`config.mk`:
```
export PLATFORM = ihp-sg13g2
export DESIGN_NAME = serial_frame_rx
export DESIGN_NICKNAME = d
export VERILOG_FILES = /design/src/rtl/serial_pkg.sv /design/src/rtl/serial_frame_rx_shifter.sv /design/src/rtl/serial_frame_rx.sv
export SDC_FILE = /design/constraint.sdc
export NUM_CORES = 1
export LEC_CHECK = 0
export BUFFER_PORTS_ARGS = -buffer_cell sg13g2_buf_1
export CELL_PAD_IN_SITES_DETAIL_PLACEMENT = 0
export CELL_PAD_IN_SITES_GLOBAL_PLACEMENT = 1
export CORE_MARGIN = 25
export CORE_UTILIZATION = 42
export DETAILED_ROUTE_END_ITERATION = 8
export GPL_ROUTABILITY_DRIVEN = 0
export GPL_TIMING_DRIVEN = 0
export PLACE_DENSITY = 0.77
export SLEW_MARGIN = 20
export SYNTH_ARGS = -nofsm -noshare
export SYNTH_HDL_FRONTEND = slang
export SYNTH_SLANG_ARGS = --single-unit
```
`constraint.sdc`:
```
create_clock -name clk_50MHz_i -period 0.9 [get_ports clk_50MHz_i]
set_input_delay 0.045 -clock clk_50MHz_i [delete_from_list [all_inputs] [get_ports clk_50MHz_i]]
set_output_delay 0.045 -clock clk_50MHz_i [all_outputs]
set_load 0.02 [all_outputs]
```
`src/rtl/serial_pkg.sv`:
```
// Shared types and constants for the serial frame receiver.
package serial_pkg;

    typedef enum logic [1:0] {
        IDLE   = 2'd0,
        DATA   = 2'd1,
        PARITY = 2'd2,
        STOP   = 2'd3
    } state_t;

    localparam int DW_DEFAULT = 8;
    localparam int CNT_W      = $clog2(DW_DEFAULT + 1);
    localparam logic LINE_IDLE = 1'b1;

    // Bit-counter width for an arbitrary data width.
    function automatic int cnt_width(input int dw);
        return $clog2(dw + 1);
    endfunction

endpackage

```
`src/rtl/serial_frame_rx_shifter.sv`:
```
// Enable-gated LSB-first deserializer with a running parity XOR.
module serial_frame_rx_shifter #(
    parameter int DW = 8
) (
    input  logic          clk_50MHz_i,
    input  logic          rst_async_la_i,
    input  logic          clear,
    input  logic          shift,
    input  logic          fold,
    input  logic          bit_in,
    output logic [DW-1:0] data,
    output logic          parity
);

    // New bits enter at the MSB so the first bit received ends up in bit 0.
    always_ff @(posedge clk_50MHz_i or negedge rst_async_la_i) begin
        if (!rst_async_la_i) begin
            data   <= '0;
            parity <= 1'b0;
        end else if (clear) begin
            data   <= '0;
            parity <= 1'b0;
        end else if (shift) begin
            data   <= {bit_in, data[DW-1:1]};
            parity <= parity ^ bit_in;
        end else if (fold) begin
            parity <= parity ^ bit_in;
        end
    end

endmodule

```
`src/rtl/serial_frame_rx.sv`:
```
// Serial frame receiver: start detect, LSB-first data, optional parity, stop,
// and a one-deep valid/ready output register with error pulses.
module serial_frame_rx
    import serial_pkg::*;
#(
    parameter int DW         = 8,
    parameter bit PARITY_EN  = 1'b1,
    parameter bit PARITY_ODD = 1'b0
) (
    input  logic          clk_50MHz_i,
    input  logic          rst_async_la_i,
    input  logic          D_i,
    input  logic          Enable_i,
    input  logic          Ready_i,
    output logic [DW-1:0] Data_o,
    output logic          Valid_o,
    output logic          Busy_o,
    output logic          Parity_err_o,
    output logic          Frame_err_o,
    output logic          Overrun_o
);

    localparam int CW = cnt_width(DW);
    localparam logic [CW-1:0] LAST = CW'(DW - 1);

    state_t        state;
    state_t        state_next;
    logic [CW-1:0] cnt;
    logic [DW-1:0] shift_data;
    logic          shift_parity;
    logic          start;
    logic          shift;
    logic          fold;
    logic          stop_eval;
    logic          parity_bad;
    logic          good;
    logic          load;

    assign start      = Enable_i && (state == IDLE) && (D_i != LINE_IDLE);
    assign shift      = Enable_i && (state == DATA);
    assign fold       = Enable_i && (state == PARITY);
    assign stop_eval  = Enable_i && (state == STOP);
    // The running XOR already includes the parity bit, so a good frame leaves PARITY_ODD.
    assign parity_bad = (PARITY_EN != 1'b0) && (shift_parity != PARITY_ODD);
    assign good       = stop_eval && (D_i == LINE_IDLE) && !parity_bad;
    assign load       = good && (!Valid_o || Ready_i);

    always_comb begin
        state_next = state;
        if (Enable_i) begin
            case (state)
                IDLE: begin
                    if (D_i != LINE_IDLE) state_next = DATA;
                end
                DATA: begin
                    if (cnt == LAST) begin
                        if (PARITY_EN != 1'b0) state_next = PARITY;
                        else                   state_next = STOP;
                    end
                end
                PARITY:  state_next = STOP;
                STOP:    state_next = IDLE;
                default: state_next = IDLE;
            endcase
        end
    end

    always_ff @(posedge clk_50MHz_i or negedge rst_async_la_i) begin
        if (!rst_async_la_i) begin
            state  <= IDLE;
            cnt    <= '0;
            Busy_o <= 1'b0;
        end else begin
            state  <= state_next;
            Busy_o <= (state_next != IDLE);
            if (start)      cnt <= '0;
            else if (shift) cnt <= cnt + 1'b1;
        end
    end

    serial_frame_rx_shifter #(.DW(DW)) u_shifter (
        .clk_50MHz_i    (clk_50MHz_i),
        .rst_async_la_i (rst_async_la_i),
        .clear          (start),
        .shift          (shift),
        .fold           (fold),
        .bit_in         (D_i),
        .data           (shift_data),
        .parity         (shift_parity)
    );

    // Output register: a load wins over a same-cycle transfer; a blocked good word is dropped.
    always_ff @(posedge clk_50MHz_i or negedge rst_async_la_i) begin
        if (!rst_async_la_i) begin
            Data_o       <= '0;
            Valid_o      <= 1'b0;
            Parity_err_o <= 1'b0;
            Frame_err_o  <= 1'b0;
            Overrun_o    <= 1'b0;
        end else begin
            Frame_err_o  <= stop_eval && (D_i != LINE_IDLE);
            Parity_err_o <= stop_eval && (D_i == LINE_IDLE) && parity_bad;
            Overrun_o    <= good && Valid_o && !Ready_i;
            if (load) begin
                Data_o  <= shift_data;
                Valid_o <= 1'b1;
            end else if (Valid_o && Ready_i) begin
                Valid_o <= 1'b0;
            end
        end
    end

endmodule
```
==> flow_summary_export.csv, run 1 <==
group,metric,value,unit
worst_hold_path,hold_start,"Ready_i",
critical_path,worst_path_most_repeated_cell,"buf_8",
floorplanning,fp.dieArea,15000,sq um
floorplanning,die_w,122,microns
timing,setup_viol,13,
finish,drive_gt1_frac,0.114,
synth,synth.area.top_cells,"dfrbpq_1 62%, mux2_1 12%, and2_1 3.7%",
synth,yosysWarnings,1,
drt,viasPerCell,6.05,
cts,cts-root-buf,"buf_4",
global_routing,grt-ovfl-total,0,
floorplanning,initial_core_util,0.450,
drt,drc_errors,0,
timing,setup_ws,-28.0,ps
power,p_per_area,1440,nW/um^2
critical_path,cp-start-kind,"flip-flop",
finish,syn_to_final_growth,18.0,%
finish,fillers,276,
synth,syn_area,2210,sq um
synth,synth_seq_cells,28,
flow_run,cap_violations,0,
critical_path,cp.required,980,ps
drt,vias,847,
critical_path,rrSetupSlack,-30,ps
floorplanning,tap_cells,0,
drt,metal3_length,1390,microns
critical_path,crit_chain,"buf_8 > nand4_1 > nor3_2 > buf_8 > mux2_1",
floorplanning,boundaryPins,18,
floorplanning,die_y,122,microns
synth,syn-mean-instance-area,21.6,sq um
synth,seq_area_frac_synth,0.622,
synth,synth.distinct_cells,24,
worst_hold_path,hold_class,"in2reg",
floorplanning,design.core.area,4900,sq um
drt,ant_nets,0,
drt,drt-metal2-wl,2090,microns
drt,wirelength,3550,microns
drt,dr_wl_metal4,72,microns
critical_path,path_class,"reg2reg",
global_routing,grt_max_degree,9,
status,status,"finished with violations",
placed_design,placed_cells,126,
finish,instances_no_fill,140,
timing,hold_viol,0,
timing,fin_tns_setup,-259,ps
cts,holdBufCountCts,0,
critical_path,r2r-start,"state[1]",
global_routing,antenna_found_initial,0,
cts,cts_buffers,5,
synth,synth_fp_nets,107,
critical_path,max_stage_delay,200,ps
timing,final_max_slew_viol_count,0,
power,finalPower,3750,uW
worst_hold_path,hold_end,"Overrun_o",
finish,nNetsFinal,147,
timing,fin_skew,7.20,ps
critical_path,cp_slowest_cell,"dfrbpq_2",
critical_path,arrival,1010,ps
cts,cts_buffer_depth,2,
cts,clock_latency,200,ps
synth,synth_largest_area_cell,"dfrbpq_1",
critical_path,end_kind,"flip-flop",
timing,drv_fanout,0,
power,p_leak,0.156,uW
cts,clk_pin_slew,50,ps
critical_path,cp_max_fo,8,
power,ir_worst_vdd,6810,uV
timing,worstMarginPinSlew,238,ps
floorplanning,fp-row-count,18,
placed_design,dp_hpwl,2670,microns
placed_design,io_buffers,17,
cts,cts_tree,"built",
timing,finalCritPeriodShare,1.03,
drt,drtIter0Drc,77,
cts,htreeDepth,2,
finish,antenna_cells,0,
global_routing,grt_pass1_wl,5750,microns
timing,period_needed,928,ps
global_routing,grt_pass1_vias,885,
drt,routedWlPerCell,25.4,microns
cts,clock-sinks,28,
timing,relSlewSlack,0.905,
placed_design,place_ws,-439,ps
critical_path,r2r_cells,5,
timing,rsz0062_at_grt,"yes",
critical_path,cp-startpoint,"state[1]",
status,violations,"setup timing",
drt,firstDrtPassIters,4,
timing,hold-worst-slack,61.7,ps
synth,netlist_instances,102,
synth,ys.flop_type,"dfrbpq_1",
critical_path,r2r_end,"Data_o[2]",
global_routing,grt_use_total,0.0343,
timing,fmax,1080,MHz
worst_hold_path,holdPathStages,3,
synth,synth_top_area_share,0.622,
[timing repair]
item                       4_1_cts  5_1_grt
setup buffers                   11        3
resized for setup               12        1
setup endpoints to repair       24       22
pin swaps                        3        3
[stage by stage]
step                utilization  instance area (sq um)
global placement          0.477                   2340
global route              0.531                   2600
detailed placement        0.487                   2390
floorplan                     -                   2210
finish                    0.531                   2600
CTS                       0.529                   2590
[cells in the mapped netlist (2+ instances only)]
library cell and number:
nor2_1 5, inv_1 7, dfrbpq_1 28, nand2_1 4
buf_1 2, nor3_1 3, and2_1 9, o21ai_1 4
nand4_1 2, or2_1 2, nand3_1 2, a21o_1 4
mux2_1 15, a22oi_1 5
[worst max-delay path: cells and delay by family (launching register included)]
family	cells	cell delay, ps
flops	1	200
simple gates	2	260
mux	1	160
buf+inv	2	190
[cell families after synthesis]
kind of cell | share of synthesized area
AOI/OAI and AO/OA | 0.0748
and+or+nand+nor | 0.135
buffers and inverters | 0.0387
xor gates and xnor gates | 0.00658
muxes | 0.123
DFF | 0.622
[worst max-delay path by stage]
stage	slack, ps	cells after the start	end
finish	-30	5	Data_o[2]
global placement	-290	3	Data_o[7]
CTS	-50	5	Data_o[2]
global route	-120	5	Data_o[2]
floorplan	-140	4	Data_o[0]
detailed placement	-440	5	Data_o[2]
[area by class of cell]
cell class,instances,area [sq um],share of cell area
Timing Repair Buffer,35,325,0.125
Clock buffer,5,72.6,0.0279
Multi-Input combinational cell,63,771,0.296
Sequential cell,28,1380,0.528
Inverter,7,38.1,0.0146
Buffer,2,21.8,0.00836
[registers in the layout (all words and copies together) (netlist names)]
signal,cells
u_shifter.data,8
Frame_err_o,1
Busy_o,1
cnt,4
Overrun_o,1
Valid_o,1
state,2
Data_o,8
u_shifter.parity,1
Parity_err_o,1
[cells in the final DEF, fill, tap and decap left out, drive strengths merged]
cell type,Yosys,layout
a21o,4,4
a21oi,1,1
a221oi,1,1
a22oi,5,5
and2,9,9
and4,1,1
buf,4,42
dfrbpq,28,28
inv,7,7
mux2,15,15
nand2,4,4
nand3,2,2
nand3b,1,1
nand4,2,2
nor2,5,5
nor2b,1,1
nor3,4,4
o21ai,4,4
or2,2,2
or3,1,1
xor2,1,1
[per-layer routing]
layer | up-vias | part of all wire | track usage
Metal5 | - | 0 | 0
Metal4 | 0 | 0.020 | 0
Metal3 | 22 | 0.39 | 0.0478
Metal2 | 372 | 0.59 | 0.0950
Metal1 | 453 | - | -
[power breakdown]
group / switching (uW) / internal (uW)
Combinational: 371 / 461
Sequential: 188 / 2280
Clock: 250 / 206
Power figures use the tool's default switching activity.
==> run 2, diff against run 1 <==
--- a/config.mk
+++ b/config.mk
@@ -12,8 +12,7 @@
 export CORE_UTILIZATION = 42
 export DETAILED_ROUTE_END_ITERATION = 8
 export GPL_ROUTABILITY_DRIVEN = 0
-export GPL_TIMING_DRIVEN = 0
-export PLACE_DENSITY = 0.77
+export PLACE_DENSITY = 0.76
 export SLEW_MARGIN = 20
 export SYNTH_ARGS = -nofsm -noshare
 export SYNTH_HDL_FRONTEND = slang
==> flow_summary_export.csv, run 2 (same netlist as run 1, synthesis figures left out) <==
group,metric,value,unit
status,status,"finished, final reports clean",
drt,firstDrtPassIters,4,
cts,cts-root-buf,"buf_4",
worst_hold_path,hold_class,"in2reg",
finish,fin_util,0.544,
drt,dr_wl_metal4,55,microns
floorplanning,design.core.area,4900,sq um
finish,final_common_cell,"buf_1",
timing,period_needed,886,ps
critical_path,cp_slowest_cell,"dfrbpq_2",
global_routing,grt_max_degree,9,
critical_path,path_class,"reg2reg",
finish,antenna_cells,0,
flow_run,cap_violations,0,
timing,final_max_slew_viol_count,0,
drt,wirelength,3450,microns
placed_design,dp_hpwl,2630,microns
finish,drive_gt1_frac,0.130,
cts,cts_tree,"built",
floorplanning,fp-row-count,18,
floorplanning,fp.dieArea,15000,sq um
critical_path,max_stage_delay,200,ps
global_routing,grt_pass1_wl,5670,microns
finish,register_area,1370,sq um
global_routing,grt-ovfl-total,0,
cts,cts_buffer_depth,2,
timing,relSlewSlack,0.924,
timing,worstMarginPinSlew,190,ps
timing,fin_skew,1.89,ps
cts,clock_latency,190,ps
power,finalPower,3770,uW
critical_path,cp.required,980,ps
finish,top_regs,"Data_o x8, u_shifter.data x8, cnt x4",
drt,routed.top_layer,"Metal4",
global_routing,grt_use_total,0.0331,
floorplanning,boundaryPins,18,
cts,htreeDepth,2,
placed_design,io_buffers,17,
power,ir_worst_vdd,5450,uV
critical_path,cp_max_fo,8,
drt,viasPerCell,5.84,
cts,cts_buffers,5,
timing,finalCritPeriodShare,0.985,
floorplanning,tap_cells,0,
global_routing,antenna_found_initial,0,
cts,holdBufCountCts,0,
power,p_leak,0.157,uW
timing,setup_viol,0,
drt,drc_errors,0,
critical_path,crit_chain,"buf_8 > nand3b_1 > buf_4 > buf_16 > mux2_1 > and2_1",
timing,fmax,1130,MHz
drt,routedWlPerCell,23.6,microns
global_routing,grt_pass1_vias,883,
cts,clock-sinks,28,
drt,ant_nets,0,
floorplanning,die_w,122,microns
timing,hold_viol,0,
drt,metal3_length,1490,microns
finish,layout_common_cells,"32 x buf_1, 27 x dfrbpq_1, 15 x mux2_1",
timing,drv_fanout,0,
critical_path,cp-start-kind,"flip-flop",
critical_path,end_kind,"flip-flop",
floorplanning,die_y,122,microns
drt,vias,853,
cts,clk_pin_slew,50,ps
drt,drtIter0Drc,51,
finish,fillers,266,
finish,multi_input_area,757,sq um
timing,rsz0062_at_grt,"yes",
floorplanning,initial_core_util,0.450,
finish,syn_to_final_growth,20.7,%
critical_path,arrival,960,ps
drt,drt-metal2-wl,1900,microns
power,p_per_area,1410,nW/um^2
finish,nNetsFinal,153,
## run 2: through the flow
step | instances | area, sq um | setup slack [ps] | hold slack (ps) | setup TNS, ps
final | 146 | 2660 | 13.6 | 67.6 | 0
after global routing | 146 | 2660 | -42.9 | 75.9 | -410
after CTS | 140 | 2530 | -12.5 | 65.8 | -76.2
after detailed placement | 134 | 2450 | -10.8 | 271 | -14.5
after global placement | 134 | 2450 | -12.6 | 261 | -74.4
after floorplan | 102 | 2210 | -142 | 104 | -1140
## run 2: power by group
group          switching [uW]  internal [uW]
sequential                186           2280
combinational             380            487
clock                     233            205
total                     798           2970
## run 2: final cells by class
class,count,share of cell area
Timing Repair Buffer,43,0.159
Multi-Input combinational cell,63,0.284
Inverter,7,0.0143
Sequential cell,28,0.516
Clock buffer,5,0.0272
## run 2: worst max-delay path, delay by kind of cell (launching register included)
family,cells,cell delay (ps)
simple gates,2,180
mux,1,130
buf+inv,3,270
flops,1,200
## run 2: worst paths after layout
check                                         end  cells past startpoint           start  slack [ps]
worst max-delay path            u_shifter.data[1]                      6        state[1]          10
worst min-delay path                    Overrun_o                      3         Ready_i          70
worst max register to register  u_shifter.data[1]                      6        state[1]          10
worst min register to register          Data_o[2]                      1       Data_o[2]         320
max in group asynchronous               Data_o[2]                      2  rst_async_la_i         470
min in group asynchronous                  cnt[0]                      1  rst_async_la_i         170
## run 2: per-layer routing
metal	vias to the layer above	track usage
Metal5	-	0
Metal4	0	0
Metal1	469	-
Metal3	13	0.0529
Metal2	371	0.0830
## run 2: repair_timing
item                                    4_1_cts  5_1_grt
endpoints found under the setup margin        9       22
pin swaps                                     1        9
resized for setup                             0       11
setup buffers                                 1        6
==> run 3, diff against run 2 <==
--- a/config.mk
+++ b/config.mk
@@ -12,7 +12,7 @@
 export CORE_UTILIZATION = 42
 export DETAILED_ROUTE_END_ITERATION = 8
 export GPL_ROUTABILITY_DRIVEN = 0
-export PLACE_DENSITY = 0.76
+export PLACE_DENSITY_LB_ADDON = 0.1
 export SLEW_MARGIN = 20
 export SYNTH_ARGS = -nofsm -noshare
 export SYNTH_HDL_FRONTEND = slang
==> flow_summary_export.csv, run 3 (same netlist as run 1, synthesis figures left out) <==
group,metric,value,unit
status,status,"finished with violations",
status,violations,"setup timing",
critical_path,cp-start-kind,"flip-flop",
timing,rsz0062_at_grt,"yes",
drt,routedWlPerCell,24.6,microns
critical_path,crit_chain,"buf_8 > nand3b_1 > buf_2 > or3_1 > a22oi_1",
cts,cts_tree,"built",
timing,setup_viol,7,
finish,drive_gt1_frac,0.160,
critical_path,r2r_cells,5,
cts,cts-root-buf,"buf_4",
power,clock_power_share,0.118,
placed_design,place_ws,15.9,ps
power,seqPwrFrac,0.656,
critical_path,arrival,990,ps
timing,period_needed,921,ps
cts,cts_buffer_depth,2,
finish,antenna_cells,0,
power,ir_worst_vdd,4180,uV
critical_path,end_kind,"flip-flop",
drt,vias,840,
global_routing,grt_pass1_wl,5770,microns
global_routing,antenna_found_initial,0,
floorplanning,design.core.area,4900,sq um
worst_hold_path,holdPathStages,2,
floorplanning,die_w,122,microns
cts,htreeDepth,2,
cts,clk_pin_slew,50,ps
timing,relSlewSlack,0.930,
power,power_frac_comb,0.227,
timing,hold_viol,0,
drt,ant_nets,0,
critical_path,r2r_end,"cnt[2]",
global_routing,grt_use_total,0.0335,
timing,fin_tns_setup,-54.0,ps
cts,clock_latency,190,ps
timing,drv_fanout,0,
finish,final_common_cell,"buf_1",
floorplanning,tap_cells,0,
critical_path,crit_cells,5,
finish,top_regs,"Data_o x8, u_shifter.data x8, cnt x4",
critical_path,crit_buf_inv,2,
power,switching_share,0.215,
critical_path,cp-startpoint,"state[1]",
power,internal_power,2960,uW
critical_path,cp_max_fo,5,
floorplanning,fp-row-count,18,
finish,fin_util,0.541,
drt,viasPerCell,5.83,
finish,nNetsFinal,151,
cts,cts_buffers,5,
critical_path,rrSetupSlack,-20,ps
global_routing,grt-ovfl-total,0,
critical_path,cp_slowest_cell,"dfrbpq_2",
critical_path,crit_end,"cnt[2]",
finish,syn_to_final_growth,20.1,%
power,p_leak,0.156,uW
cts,clock-sinks,28,
critical_path,max_stage_delay,210,ps
critical_path,path_class,"reg2reg",
power,p_per_area,1420,nW/um^2
timing,setup_ws,-20.6,ps
timing,fin_skew,5.94,ps
timing,finalCritPeriodShare,1.02,
flow_run,cap_violations,0,
finish,layout_common_cells,"31 x buf_1, 26 x dfrbpq_1, 15 x mux2_1",
critical_path,cp.required,970,ps
floorplanning,boundaryPins,18,
worst_hold_path,hold_class,"in2reg",
global_routing,grt_pass1_vias,930,
drt,wirelength,3540,microns
floorplanning,fp.dieArea,15000,sq um
floorplanning,initial_core_util,0.450,
drt,drc_errors,0,
placed_design,io_buffers,17,
critical_path,crit_family,"simple AND/OR/NAND/NOR gates",
floorplanning,die_y,122,microns
critical_path,r2r-start,"state[1]",
timing,worstMarginPinSlew,175,ps
placed_design,dp_hpwl,2750,microns
drt,firstDrtPassIters,4,
drt,drtIter0Drc,25,
power,power_switching,812,uW
global_routing,grt_max_degree,9,
timing,final_max_slew_viol_count,0,
timing,fmax,1090,MHz
==> run 3: cell count changes in the layout (fill, tap and decap cells not counted) <==
cell / delta
buf_1: -1
nor2_2: +2
dfrbpq_2: +1
buf_8: +2
nand2_1: -1
dfrbpq_1: -1
nor3_1: -1
buf_4: -2
nand2_2: +1
buf_16: -1
nor2_1: -2
nor3_2: +1
==> run 3: worst min-delay path by stage <==
stage          slack [ps]  start     endpoint
2_1_floorplan         100    D_i  Frame_err_o
3_3_place_gp          240    D_i  Frame_err_o
3_5_place_dp          250    D_i  Frame_err_o
4_1_cts                40    D_i  Frame_err_o
5_1_grt                50    D_i  Frame_err_o
6_report               40    D_i  Frame_err_o
==> run 3: layout make-up <==
| class | instances | area, sq um |
|---|---|---|
| fill | 273 | 2250 |
| multi-input combinational | 63 | 775 |
| inverter | 7 | 38.1 |
| timing repair buffer | 41 | 388 |
| clock buffer | 5 | 72.6 |
| sequential | 28 | 1380 |
==> run 3: stage by stage <==
step / area [sq um] / total power (uW) / hold slack, ps / instances
after global placement: 2470 / 3250 / 240 / 137
after floorplan: 2210 / 3010 / 104 / 102
after detailed placement: 2470 / 3280 / 247 / 137
final: 2650 / 3770 / 39.4 / 144
after global routing: 2650 / 3960 / 48.9 / 144
after CTS: 2550 / 3720 / 37.6 / 142
==> run 3: power groups by stage <==
stage | sequential (uW) | clock, uW | combinational [uW]
CTS | 2470 | 459 | 794
finish | 2470 | 444 | 855
global route | 2520 | 488 | 951
detailed placement | 2490 | 0 | 790
floorplan | 2520 | 0 | 489
global placement | 2480 | 0 | 774
==> run 3: timing repair <==
item                       in CTS  in global routing
setup endpoints to repair       0                 22
resized for setup               0                 14
setup buffers                   0                  2
hold endpoints to repair        0                  0
hold buffers                    0                  0
==> run 3: layer usage <==
metal / vias to the layer above / GRT usage / routed length [microns]
Metal4: 0 / 0 / 22
Metal3: 8 / 0.0532 / 1530
Metal5: - / 0 / 0
Metal2: 371 / 0.0845 / 1990
Metal1: 461 / - / -
